[src/rtl/artemis_ddr3_pkg.sv]
// Shared definitions for the artemis DDR3 user-port master: MCB command codes,
// FSM state encoding and sticky error-flag bit positions.
package artemis_ddr3_pkg;

   localparam logic [2:0] CMD_WR      = 3'b000;
   localparam logic [2:0] CMD_RD      = 3'b001;
   localparam logic [2:0] CMD_WR_AP   = 3'b010;
   localparam logic [2:0] CMD_RD_AP   = 3'b011;
   localparam logic [2:0] CMD_REFRESH = 3'b100;

   typedef enum logic [2:0] {
      ST_IDLE     = 3'd0,
      ST_WR_FILL  = 3'd1,
      ST_WR_CMD   = 3'd2,
      ST_RD_CMD   = 3'd3,
      ST_RD_DRAIN = 3'd4,
      ST_DONE     = 3'd5
   } state_e;

   localparam int ERR_W           = 5;
   localparam int ERR_WR_UNDERRUN = 0;
   localparam int ERR_WR_ERROR    = 1;
   localparam int ERR_RD_OVERFLOW = 2;
   localparam int ERR_RD_ERROR    = 3;
   localparam int ERR_TIMEOUT     = 4;

   // The port takes word-aligned byte addresses only.
   function automatic logic [29:0] align_addr(input logic [29:0] a);
      return {a[29:2], 2'b00};
   endfunction

endpackage

[src/rtl/artemis_ddr3_watchdog.sv]
// Idle-cycle watchdog: counts consecutive enabled cycles without a transfer and
// flags expiry on the TIMEOUT_CYCLES-th such cycle.
module artemis_ddr3_watchdog #(
   parameter int TIMEOUT_CYCLES = 4096,
   parameter int TO_WIDTH       = 13
) (
   input  logic clk,
   input  logic rst_n,
   input  logic en_i,
   input  logic clr_i,
   output logic expire_o
);

   localparam logic [TO_WIDTH-1:0] LAST = TO_WIDTH'(TIMEOUT_CYCLES - 1);

   logic [TO_WIDTH-1:0] cnt_q, cnt_d;

   assign expire_o = en_i && !clr_i && (cnt_q == LAST);

   always_comb begin
      cnt_d = cnt_q + 1'b1;
      if (!en_i || clr_i || (cnt_q == LAST)) begin
         cnt_d = '0;
      end
   end

   always_ff @(posedge clk or negedge rst_n) begin
      if (!rst_n) begin
         cnt_q <= '0;
      end else begin
         cnt_q <= cnt_d;
      end
   end

endmodule

[src/rtl/artemis_ddr3_port_master.sv]
// Master for one artemis DDR3 user port: writes fill the write FIFO before the
// command is pushed, reads push the command and then drain the read FIFO.
module artemis_ddr3_port_master
   import artemis_ddr3_pkg::*;
#(
   parameter int TIMEOUT_CYCLES = 4096,
   parameter int TO_WIDTH       = 13
) (
   input  logic        clk,
   input  logic        rst_n,
   input  logic        calibration_done,
   input  logic        req_valid,
   output logic        req_ready,
   input  logic        req_write,
   input  logic [29:0] req_addr,
   input  logic [5:0]  req_bl,
   input  logic [31:0] wdata,
   input  logic        wdata_valid,
   output logic        wdata_ready,
   output logic [31:0] rdata,
   output logic        rdata_valid,
   input  logic        rdata_ready,
   output logic        done,
   output logic [4:0]  err_flags,
   output logic        busy,
   output logic        cmd_en,
   output logic [2:0]  cmd_instr,
   output logic [5:0]  cmd_bl,
   output logic [29:0] cmd_byte_addr,
   input  logic        cmd_full,
   output logic        wr_en,
   output logic [3:0]  wr_mask,
   output logic [31:0] wr_data,
   input  logic        wr_full,
   input  logic        wr_underrun,
   input  logic        wr_error,
   output logic        rd_en,
   input  logic [31:0] rd_data,
   input  logic        rd_empty,
   input  logic        rd_overflow,
   input  logic        rd_error
);

   state_e            state_q, state_d;
   logic              rd_q, rd_d;
   logic [5:0]        bl_q, bl_d;
   logic [29:0]       addr_q, addr_d;
   logic [5:0]        wcnt_q, wcnt_d;
   logic [ERR_W-1:0]  err_q, err_d;

   logic accept;
   logic xfer;
   logic last_xfer;
   logic wd_en;
   logic wd_expire;

   // req_ready is gated by rst_n so every handshake output is low while reset is held.
   assign req_ready   = rst_n && calibration_done && (state_q == ST_IDLE);
   assign accept      = req_valid && req_ready;

   assign wdata_ready = (state_q == ST_WR_FILL) && !wr_full;
   assign wr_en       = wdata_valid && wdata_ready;
   assign wr_data     = wdata;
   assign wr_mask     = 4'b0000;

   assign rdata       = rd_data;
   assign rdata_valid = (state_q == ST_RD_DRAIN) && !rd_empty;
   assign rd_en       = rdata_valid && rdata_ready;

   assign cmd_en        = ((state_q == ST_WR_CMD) || (state_q == ST_RD_CMD)) && !cmd_full;
   assign cmd_instr     = rd_q ? CMD_RD : CMD_WR;
   assign cmd_bl        = bl_q;
   assign cmd_byte_addr = addr_q;

   assign done      = (state_q == ST_DONE);
   assign busy      = (state_q != ST_IDLE);
   assign err_flags = err_q;

   assign xfer      = wr_en || rd_en;
   assign last_xfer = xfer && (wcnt_q == bl_q);
   assign wd_en     = (state_q == ST_WR_FILL) || (state_q == ST_RD_DRAIN);

   artemis_ddr3_watchdog #(
      .TIMEOUT_CYCLES (TIMEOUT_CYCLES),
      .TO_WIDTH       (TO_WIDTH)
   ) u_watchdog (
      .clk      (clk),
      .rst_n    (rst_n),
      .en_i     (wd_en),
      .clr_i    (xfer),
      .expire_o (wd_expire)
   );

   always_comb begin
      state_d = state_q;
      rd_d    = rd_q;
      bl_d    = bl_q;
      addr_d  = addr_q;
      wcnt_d  = wcnt_q;
      err_d   = err_q;

      if (xfer) begin
         wcnt_d = wcnt_q + 1'b1;
      end

      case (state_q)
         ST_IDLE: begin
            if (accept) begin
               state_d = req_write ? ST_WR_FILL : ST_RD_CMD;
               rd_d    = !req_write;
               bl_d    = req_bl;
               addr_d  = align_addr(req_addr);
               wcnt_d  = '0;
               err_d   = '0;
            end
         end
         // A timed-out write skips WR_CMD so no command is pushed for partial data.
         ST_WR_FILL: begin
            if (wd_expire) begin
               state_d = ST_DONE;
            end else if (last_xfer) begin
               state_d = ST_WR_CMD;
            end
         end
         ST_WR_CMD: begin
            if (!cmd_full) begin
               state_d = ST_DONE;
            end
         end
         ST_RD_CMD: begin
            if (!cmd_full) begin
               state_d = ST_RD_DRAIN;
            end
         end
         ST_RD_DRAIN: begin
            if (wd_expire || last_xfer) begin
               state_d = ST_DONE;
            end
         end
         ST_DONE: begin
            state_d = ST_IDLE;
         end
         default: begin
            state_d = ST_IDLE;
         end
      endcase

      // Controller error inputs are sticky and only reported, never acted upon.
      if (wd_expire)   err_d[ERR_TIMEOUT]     = 1'b1;
      if (wr_underrun) err_d[ERR_WR_UNDERRUN] = 1'b1;
      if (wr_error)    err_d[ERR_WR_ERROR]    = 1'b1;
      if (rd_overflow) err_d[ERR_RD_OVERFLOW] = 1'b1;
      if (rd_error)    err_d[ERR_RD_ERROR]    = 1'b1;
   end

   always_ff @(posedge clk or negedge rst_n) begin
      if (!rst_n) begin
         state_q <= ST_IDLE;
         rd_q    <= 1'b0;
         bl_q    <= '0;
         addr_q  <= '0;
         wcnt_q  <= '0;
         err_q   <= '0;
      end else begin
         state_q <= state_d;
         rd_q    <= rd_d;
         bl_q    <= bl_d;
         addr_q  <= addr_d;
         wcnt_q  <= wcnt_d;
         err_q   <= err_d;
      end
   end

endmodule

[config.mk]
export PLATFORM = asap7
export DESIGN_NAME = artemis_ddr3_port_master
export DESIGN_NICKNAME = d
export VERILOG_FILES = /design/src/rtl/artemis_ddr3_pkg.sv /design/src/rtl/artemis_ddr3_watchdog.sv /design/src/rtl/artemis_ddr3_port_master.sv
export SDC_FILE = /design/constraint.sdc
export NUM_CORES = 1
export LEC_CHECK = 0
export ABC_CLOCK_PERIOD_IN_PS = 470
export BUFFER_PORTS_ARGS = -buffer_cell BUFx2_ASAP7_75t_R
export CAP_MARGIN = 5
export CORE_UTILIZATION = 46
export CORNER = WC
export DETAILED_ROUTE_END_ITERATION = 8
export GPL_ROUTABILITY_DRIVEN = 0
export PLACE_DENSITY = 0.83
export SKIP_LAST_GASP = 1
export SLEW_MARGIN = 5
export SYNTH_ARGS = -nofsm -noshare
export SYNTH_HDL_FRONTEND = slang
export SYNTH_SLANG_ARGS = --single-unit
[constraint.sdc]
# times in ps, capacitances in fF
create_clock -name clk -period 470 [get_ports clk]
set_input_delay 94 -clock clk [delete_from_list [all_inputs] [get_ports clk]]
set_output_delay 94 -clock clk [all_outputs]
set_load 5 [all_outputs]
==> Yosys cells after proc, flatten, opt, wreduce, memory -nomap -nowiden <==
Cells that the tools add are included.
{ "totals": {"reg_bits": 62, "latchBits": 0, "ram_bits": 0, "romBits": 0, "inputBits": 114, "out_inout_bits": 120, "word_cells": 87, "n_memories": 0} }
{ "classes": {"addsub": 2, "multipliers": 0, "div_mod_pow": 0, "magnitude_cmp": 0, "eq_ne": 12, "n_shift": 0, "muxes": 20, "n_bitwise": 0, "reduce_logical": 42} }
{ "op_table": {"columns": ["operator", "n"], "rows": [
  ["$reduce_bool 2->1", 10],
  ["$mux 3", 6],
  ["$mux 6", 3],
  ["$pmux 3 s5", 1],
  ["$add 13x1->13 const B", 1],
  ["$eq 13x12->1 const B", 1],
  ["$mux 13", 1],
  ["$reduce_and 2->1", 6],
  ["$logic_and 1x1->1", 11],
  ["$mux 5", 2],
  ["$add 6x1->6 const B", 1],
  ["$eq 3x2->1 const B", 2],
  ["$eq 3x3->1 const B", 2],
  ["$eq 6x6->1", 1],
  ["$logic_not 1->1", 6],
  ["$logic_or 1x1->1", 6],
  ["$mux 1", 6],
  ["$ne 2x2->1 const B", 3],
  ["$reduce_and 5->1", 1],
  ["$eq 3x1->1 const B", 1],
  ["$logic_not 3->1", 1],
  ["$ne 3x3->1 const B", 1],
  ["$reduce_bool 3->1", 1],
  ["$mux 2", 1],
  ["$ne 2x1->1 const B", 1]
]} }

==> Longest topological paths before layout <==
Gate-level depths: netlist of the first run.
{ "depth": {"word_depth": 10, "mapped_depth": 8, "mapped_depth_nobuf": 5} }

==> Hierarchy <==
From an unflattened synthesis of the first run, not the netlist that was laid out.
{ "unflattened": {"hier_cells": 394, "area_unflattened_um2": 51.176} }
{ "by_module_without_submodules": {"columns": ["module", "n_inst", "cells_each", "area_per_inst_um2", "seq_area_each_um2"], "rows": [
  ["artemis_ddr3_port_master", 1, 331, 40.868, 18.575],
  ["artemis_ddr3_watchdog", 1, 63, 10.308, 4.928]
]} }

==> Worst setup path after synthesis of the first run <==
No wires, ideal clock.
{ "synth_path": {"path_type": "reg-to-reg", "start": "register u_watchdog.cnt_q[0]", "end": "register u_watchdog.cnt_q[11]", "setup_time_ps": 33.3, "t_arrival_ps": 416.1, "required_ps": 436.7, "path_slack_ps": 20.6, "stages_incl_launch_ff": 7, "path_buffers": 1, "synth_period_minus_slack_ps": 449.4, "cell_sequence": "DFFASRHQNx1 > OR4x2 > OR3x2 > OR3x1 > NAND2x1 > OA211x2 > BUFx2"} }
{ "synth_between": {"elab_chain_len": 3, "word_cells_on_any_way": 4, "cone_classes": "1 x add/sub; 1 x eq/ne; 1 x mux; 1 x reduce/logical"} }
{ "synth_lines": {"columns": ["element", "line", "source"], "rows": [
  ["from (decl)", "artemis_ddr3_watchdog.sv:16", "logic [TO_WIDTH-1:0] cnt_q, cnt_d;"],
  ["from (signal assigned)", "artemis_ddr3_watchdog.sv:31", "cnt_q <= cnt_d;"],
  ["branches (longest 2 deep; another with $add 13x1->13)", null, null],
  ["$mux 13 *", "artemis_ddr3_watchdog.sv:22", "if (!en_i || clr_i || (cnt_q == LAST)) begin"],
  ["via u_watchdog.cnt_d[11]", "artemis_ddr3_watchdog.sv:16", null]
]} }
Mark *: on every way through the listed nets, which the timed path passes.
A chain may end at the register's enable or synchronous reset.

==> Worst setup path in the final report of the first run <==
{ "layout_path": {"start": "register state_q[2]", "end": "output port rd_en"} }
{ "layout_between": {"elab_chain_len": 3} }
{ "layout_lines": {"columns": ["element", "line", "source"], "rows": [
  ["from (decl)", "artemis_ddr3_port_master.sv:44", "state_e state_q, state_d;"],
  ["from (signal assigned)", "artemis_ddr3_port_master.sv:165", "state_q <= state_d;"],
  ["$eq 3x3->1", "artemis_ddr3_port_master.sv:67", "assign rdata_valid = (state_q == ST_RD_DRAIN) && !rd_empty;"],
  ["$logic_and 1x1->1", "artemis_ddr3_port_master.sv:67", null],
  ["$logic_and 1x1->1", "artemis_ddr3_port_master.sv:68", "assign rd_en = rdata_valid && rdata_ready;"],
  ["to (decl)", "artemis_ddr3_port_master.sv:37", "output logic rd_en,"]
]} }
No other way between the ends.

==> run metrics, run 1 <==
Hold Path Class=input pin to register; status=finished, violations left; clock buffer depth=2; area leader, netlist=DFFASRHQNx1; DR iter-0 viols=98; flop2flop setup slack=6 ps; PD cells=10400 nW/µm²; fin crit share=103%; Final Skew=10.3 ps; share of cells above drive strength 1=37.9%; first-pass GRT wire length=1580 µm; Rel. slew slack=20.3%; I/O Pins=234; Critical Path Fanout Max=3; hpwl dp=759 µm; largest net degree at the start of global routing=39; Vias=3624; Worst-Skew Late Latency=96 ps; syn_area_per_cell=0.132 µm²; Period minus WS final=486 ps; Chip Width=12.5 µm; CTS Sinks=62; most frequent cells in the layout=117 x BUFx2, 62 x DFFASRHQNx1, 62 x TIEHIx1, 51 x INVx1, 45 x AND3x1; failing checks=negative setup slack; drt drc=0; Die Ht=12.5 µm; core region area=107 µm²; startpoint types=register; DR WL M3=441 µm; Distinct cells, synth=34; Slew @ Worst Pin=255 ps; Max Slew Vio Count=0; diode count=0; P&R area growth vs syn=20.1%; Total GRT Usage=7.99%; vias in the first global route=3401; Reg2Reg Launch Point=state_q[2]; Setup Viol. Count Final=5; Max VDD drop=3.99 mV; M4 wire len=175 µm; Cells after Synth=384; CTS tree=built; max-cap violations=0; Yosys warning count=1; R2R cell count=7; wl on M2=315 µm; Worst EP required=376 ps; Inserted Clock Buffers=9; CP Data Arrival Time=392 ps; sequential share of the synthesized area=46.4%; PortBufs=95; DR pass1 iterations=2; Final Hold Fails=0; Final ANT Viol Nets=0; CP Launch Point=state_q[2]; DR WL/cell=1.74 µm; CTS HTree Levels=3; gr ovfl total=0; RSZ-0062 raised after global routing=true; final net count=610; Total Wirelength=1010 µm; flops & latches, synth=62; WS Path Type=register to output pin; Avg Vias per Cell=6.28; reg2reg end=wcnt_q[5]; Fmax achieved=2.06 GHz; Power Total=630 µW; Worst Setup End Kind=output pin; clock slew at reported path FFs=52 ps; final setup TNS=-45.1 ps; Yosys top cell area share=46.4%; Initial Utilization=47.3%; die area=156 µm²; root buffer selected by CTS=BUFx2; Area contributors post-synth=DFFASRHQNx1 46%, BUFx2 13%, AND3x1 8.1%; worst setup path end=rd_en; # rows=38; Netlist Area Pre-Place=50.6 µm²; leakage=605 nW; cts hold-fix bufs=0; Setup WS post-layout=-15.8 ps; most common cell after layout, fill and taps aside=BUFx2
worst min path at each step:
stage                       startpoint           end  slack, ps  cells after the start
after floorplan                  rst_n     cmd_bl[0]         66                      0
after global placement    err_flags[4]  err_flags[4]        101                      2
after detailed placement  err_flags[4]  err_flags[4]        101                      2
after CTS                     rd_error  err_flags[3]         15                      2
after global routing       rd_overflow  err_flags[2]          8                      2
final                         rd_error  err_flags[3]         20                      2
sequential cells by signal (all words and copies together), names as in the netlist:
signal,cells
cmd_bl,6
cmd_byte_addr,28
err_flags,5
rd_q,1
state_q,3
u_watchdog.cnt_q,13
wcnt_q,6
timing repair:
action	4_1_cts	5_1_grt
endpoints found under the hold margin	0	0
setup buffers	14	2
endpoints found under the setup margin	6	47
pin swaps	3	2
resized for setup	20	13
synthesized netlist by cell type, drive strengths merged:
cell / instances
AND2: 15
AND3: 47
AND4: 3
AO21: 38
AO211: 1
AO31: 1
AO32: 3
AOI21: 1
AOI211: 1
AOI22: 1
AOI221: 1
BUF: 95
DFFASRHQN: 62
INV: 53
NAND2: 8
NAND3: 2
NOR2: 1
NOR3: 3
OA21: 6
OA211: 2
OAI21: 6
OAI22: 1
OR2: 1
OR3: 9
OR4: 6
OR5: 2
TIEHI: 1
TIELO: 1
XNOR2: 7
XOR2: 6
area by class of cell:
cell class / count / area, µm²
clock buffer: 15 / 1.69
multi-input combinational: 172 / 17.8
sequential: 62 / 23.5
clock inverter: 1 / 0.0729
timing repair buffer: 128 / 10.0
tap: 76 / 2.22
tie: 70 / 3.06
fill: 571 / 46.1
inverter: 53 / 2.38
worst max-delay path: stages (launching register included):
cell and delay, ps:
DFFASRHQNx1 119, BUFx3 46, OR5x1 77, INVx1 17, BUFx3 36
cells by family (layout without fill, tap and decap cells):
family                 Yosys count  after routing  synth area share [%]
AO/OA/AOI/OAI                   62             62                  12.8
other                            2             70                 0.173
buffers and inverters          148            197                  18.6
XOR/XNOR                        13             13                  4.12
AND/OR/NAND/NOR                 97             97                  17.9
flip-flops                      62             62                  46.4
layer usage:
layer  vias to the layer above  part of all wire [%]  track usage, %
M1                        1321                     -               -
M2                        1838                    31            16.3
M3                         285                    44            14.6
M4                         162                    17            4.95
M5                          18                   7.1            3.76
M6                           0                  0.20           0.332
M7                           -                     0               0
metrics by stage:
| stage | util [%] | setup WS (ps) | std cells | area, µm² | hold WS (ps) |
|---|---|---|---|---|---|
| after global placement | 53.3 | 27.9 | 545 | 57.0 | 101 |
| after global routing | 56.9 | -34.7 | 577 | 60.8 | 8.47 |
| after CTS | 56.4 | -15.0 | 575 | 60.3 | 15.0 |
| after floorplan | - | 20.6 | 452 | 53.6 | 65.8 |
| final | 56.9 | -15.8 | 577 | 60.8 | 19.7 |
| after detailed placement | 53.3 | 21.3 | 545 | 57.0 | 101 |
where the power goes:
part | total (mW) | leakage (nW) | switching [mW] | internal, mW
clock network | 0.0918 | 29.8 | 0.0426 | 0.0492
logic | 0.338 | 438 | 0.186 | 0.152
registers | 0.200 | 138 | 0.0250 | 0.175
(Power assumes the default switching activity.)
==> inputs of run 2 (changes only) <==
Settings changed: ABC_CLOCK_PERIOD_IN_PS 470 to 475, SLEW_MARGIN 5 to 20.
Clock period 470 ps to 475 ps, I/O delays scaled along.
==> run 2 against run 1 <==
The flow now finishes without violations. Register-to-register slack gained 12 ps. Final area up 0.26%. Count of clock-buffer cells in the layout is the same. Sequential share of layout area shrank 0.10 points. Core utilization is 0.15 points higher. Sequential power about the same. Clock skew down 1.8 ps. Critical path depth grew 1.
==> run metrics, run 2 (synthesis results as in run 1) <==
status=completed; grt M4 use=5.29%; Setup Viol. Count Final=0; Die Ht=12.5 µm; critical-path cell list=BUFx3, INVx2, OR5x2, INVx2, BUFx6f; share of cells above drive strength 1=37.8%; Slew @ Worst Pin=98.7 ps; fin crit share=97.9%; drt drc=0; hpwl dp=745 µm; Vias=3537; startpoint types=register; Final Hold Fails=0; Flop pwr share=32.0%; dpl ws=25.0 ps; Hold Path Class=input pin to register; root buffer selected by CTS=BUFx2; final hold slack=21.7 ps; Inserted Clock Buffers=9; RSZ-0062 raised after global routing=true; Initial Utilization=47.3%; sw power=249 µW; Max VDD drop=4.55 mV; core region area=107 µm²; final setup TNS=0 ps; Most common cell on crit path=INVx2; most common cell after layout, fill and taps aside=BUFx2; post-route insts no fill=576; CTS HTree Levels=3; DR pass1 iterations=3; vias in the first global route=3372; Period minus WS final=465 ps; DP Cell Count=546; PD cells=10200 nW/µm²; first-pass GRT wire length=1540 µm; gr ovfl total=0; Logic pwr share=53.4%; CP max stage delay=99 ps; Avg Vias per Cell=6.14; Crit-path slowest cell=DFFASRHQNx1; max-cap violations=0; Storage cell area=23.5 µm²; Total Wirelength=971 µm; Rel. slew slack=69.2%; most frequent cells in the layout=117 x BUFx2, 62 x DFFASRHQNx1, 62 x TIEHIx1, 50 x INVx1, 46 x AND3x1; P&R area growth vs syn=20.5%; M3 usage=13.8%; Fmax achieved=2.15 GHz; number of flip-flops in the largest register=28; Worst-Skew Late Latency=93 ps; CTS Sinks=62; Power Internal=370 µW; Critical Path Fanout Max=2; die area=156 µm²; Worst EP required=380 ps; DR iter-0 viols=84; area of the multi-input gates=17.8 µm²; M2 GRT Util=15.6%; Worst Setup End Kind=output pin; clock buffer depth=2; DR WL/cell=1.69 µm; Final Skew=8.52 ps; CP Data Arrival Time=370 ps; Final ANT Viol Nets=0; leakage=607 nW; switching share of power=40.2%; Setup WS post-layout=9.93 ps; clock power share=14.5%; final net count=609; CTS tree=built; largest net degree at the start of global routing=37; PortBufs=95; clock slew at reported path FFs=47 ps; I/O Pins=234; GRT Max-Usage Layer=M2; diode count=0; # rows=38; WS Path Type=register to output pin; Total GRT Usage=7.67%; Chip Width=12.5 µm; Max Slew Vio Count=0; Fillers=532
-- run 2: cell types whose count changed in the layout (fill, tap and decap cells not counted), sizes merged --
cell  delta
BUF      -1
-- run 2: metal layers --
layer | vias up | wire (µm)
M2 | 1809 | 326
M7 | - | 0
M1 | 1319 | -
M4 | 160 | 157
M5 | 18 | 68
M6 | 0 | 2
M3 | 231 | 416
-- run 2: critical path, delay by kind of cell (launching register included) --
kind          cells  cell delay (ps)
simple gates      1               86
buf+inv           4               92
flops             1               99
-- run 2: timing repair --
action,4_1_cts,5_1_grt
pin swaps,2,2
gates resized for setup,6,20
hold buffers,1,1
setup buffers,10,3
setup endpoints to repair,3,11
cloned,0,0
endpoints found under the hold margin,3,3
-- run 2: final timing paths --
check,from,end,slack (ps),cells after the start
hold reg to reg,err_flags[4],err_flags[4],101,2
hold / removal,wr_underrun,err_flags[0],22,2
setup reg to reg,state_q[0],u_watchdog.cnt_q[2],18,7
min in group asynchronous,rst_n,rd_q,30,3
max in group asynchronous,rst_n,cmd_byte_addr[8],263,6
setup / recovery,state_q[0],rd_en,10,5
-- run 2: per-stage QoR --
| step | area [µm²] | utilization [%] | power, mW |
|---|---|---|---|
| after floorplan | 53.6 | - | 0.464 |
| after global placement | 57.0 | 53.3 | 0.510 |
| after detailed placement | 57.6 | 53.8 | 0.516 |
| after CTS | 60.3 | 56.4 | 0.615 |
| after global routing | 61.0 | 57.0 | 0.642 |
| final | 61.0 | 57.0 | 0.620 |
-- run 2: power by group through the flow --
stage / registers [mW] / clock network [mW] / logic, mW
after floorplan: 0.199 / 0 / 0.265
after global placement: 0.202 / 0 / 0.308
after detailed placement: 0.203 / 0 / 0.313
after CTS: 0.199 / 0.0913 / 0.325
after global routing: 0.201 / 0.0952 / 0.345
final: 0.198 / 0.0901 / 0.331
-- run 2: final cells by class --
| cell class | instances | share of cell area, % |
|---|---|---|
| multi-input combinational | 172 | 29.2 |
| tie | 70 | 5.02 |
| timing repair buffer | 127 | 16.8 |
| sequential | 62 | 38.6 |
| inverter | 53 | 3.90 |
| tap | 76 | 3.64 |
| clock inverter | 1 | 0.120 |
| clock buffer | 15 | 2.77 |
==> inputs of run 3 (changes only) <==
Settings changed: CORE_ASPECT_RATIO set to 0.5, CTS_CLUSTER_DIAMETER set to 50.
==> run 3 against run 2 <==
The run now ends with negative setup slack unresolved. Final area down 1.8%. Via count up 1.0%. First-iteration DRC count up 68%. Count of clock-buffer cells in the layout down 1. Die area up 1.6%. Flip-flop and latch count unchanged. Routed wire length up 4.5%. Non-clock buffer count down 2. Sequential power about the same. Maximum frequency down 4.1%.
==> run metrics, run 3 (synthesis results as in run 1) <==
Vias=3573; Power Total=618 µW; core region area=108 µm²; I/O Pins=234; clock buffer depth=2; Final Hold Fails=0; Total GRT Usage=8.03%; Worst Setup End Kind=output pin; Setup Viol. Count Final=2; Critical Path Fanout Max=4; Die Ht=9.42 µm; PortBufs=95; Crit-path slowest cell=DFFASRHQNx1; Worst-Skew Late Latency=89 ps; CP Data Arrival Time=390 ps; failing checks=negative setup slack; CTS HTree Levels=3; Inserted Clock Buffers=9; most frequent cells in the layout=111 x BUFx2, 62 x DFFASRHQNx1, 62 x TIEHIx1, 50 x INVx1, 45 x AND3x1; critical-path cell list=BUFx3, AND3x2, AND3x4, BUFx6f, BUFx6f; Worst EP required=380 ps; share of cells above drive strength 1=37.8%; Max VDD drop=3.10 mV; root buffer selected by CTS=BUFx4; CTS tree=built; Chip Width=16.8 µm; Final ANT Viol Nets=0; RSZ-0062 raised after global routing=true; CP Launch Point=state_q[1]; clock slew at reported path FFs=31 ps; Initial Utilization=46.9%; die area=159 µm²; Reg2Reg Launch Point=state_q[2]; DR iter-0 viols=141; Setup WS post-layout=-10.0 ps; fin crit share=102%; WS Path Type=register to output pin; drt drc=0; final setup TNS=-19.2 ps; vias in the first global route=3450; Fmax achieved=2.06 GHz; Worst Path Buf+Inv=3; largest net degree at the start of global routing=61; number of flip-flops in the largest register=28; leakage=604 nW; CTS Sinks=62; Slew @ Worst Pin=178 ps; final net count=607; # rows=27; Most common cell on crit path=BUFx6f; flop2flop setup slack=10 ps; final hold slack=15.5 ps; critical path's top delay family=flip-flops; Rel. slew slack=44.5%; P&R area growth vs syn=18.3%; R2R cell count=7; most common cell after layout, fill and taps aside=BUFx2; CP max stage delay=114 ps; DR WL/cell=1.84 µm; PD cells=10300 nW/µm²; fin area=59.9 µm²; Total Wirelength=1020 µm; max-cap violations=0; status=finished, violations left; Final Skew=5.88 ps; Avg Vias per Cell=6.47; Hold Path Class=input pin to async pin; reg2reg end=wcnt_q[4]; startpoint types=register; diode count=0; gr ovfl total=0; hpwl dp=737 µm; DR pass1 iterations=4; Fillers=564; first-pass GRT wire length=1620 µm; Area after DPL=56.4 µm²; Max Slew Vio Count=0; Period minus WS final=485 ps
[run 3: final cells by class]
cell class,instances,area (µm²),share of cell area (%)
repair buffers,125,9.75,16.3
inverters,53,2.38,3.97
tie cells,70,3.06,5.11
well taps,54,1.57,2.63
clock buffers,14,1.65,2.75
clock inverters,2,0.146,0.243
multi-input cells,172,17.8,29.8
flip-flops and latches,62,23.5,39.3
[run 3: through the flow]
stage,setup slack (ps),instances,util (%)
4_1_cts,-17.1,550,55.3
5_1_grt,-23.3,552,55.5
3_5_place_dp,29.5,522,52.2
2_1_floorplan,25.6,452,-
3_3_place_gp,30.8,522,52.2
6_report,-10.0,552,55.5
[run 3: what timing repair did]
action,CTS,global route
hold endpoints to repair,2,0
pin swaps,3,2
resized for setup,23,6
setup buffers,11,3
hold buffers,1,0
endpoints found under the setup margin,3,8
gates cloned,0,0
[run 3: power breakdown]
| group | switching [mW] | total (mW) | internal [mW] |
|---|---|---|---|
| Clock | 0.0424 | 0.0927 | 0.0503 |
| Sequential | 0.0253 | 0.199 | 0.174 |
| Combinational | 0.181 | 0.326 | 0.144 |
| Total | 0.249 | 0.618 | 0.369 |
[run 3: routing by layer]
| layer | up-vias | track usage (%) | routed length, µm | share of wire, % |
|---|---|---|---|---|
| M1 | 1315 | - | - | - |
| M5 | 2 | 4.97 | 93 | 9.2 |
| M4 | 186 | 3.33 | 98 | 9.7 |
| M7 | - | 0 | 0 | 0 |
| M2 | 1826 | 15.9 | 343 | 34 |
| M3 | 244 | 15.4 | 479 | 47 |
| M6 | 0 | 0.0407 | 0 | 0 |
[run 3: how the worst max path moves through the flow]
stage | endpoint | cells after the start
6_report | req_ready | 5
5_1_grt | rd_en | 5
4_1_cts | wr_en | 6
3_5_place_dp | u_watchdog.cnt_q[11] | 5
3_3_place_gp | u_watchdog.cnt_q[11] | 5
2_1_floorplan | u_watchdog.cnt_q[11] | 6
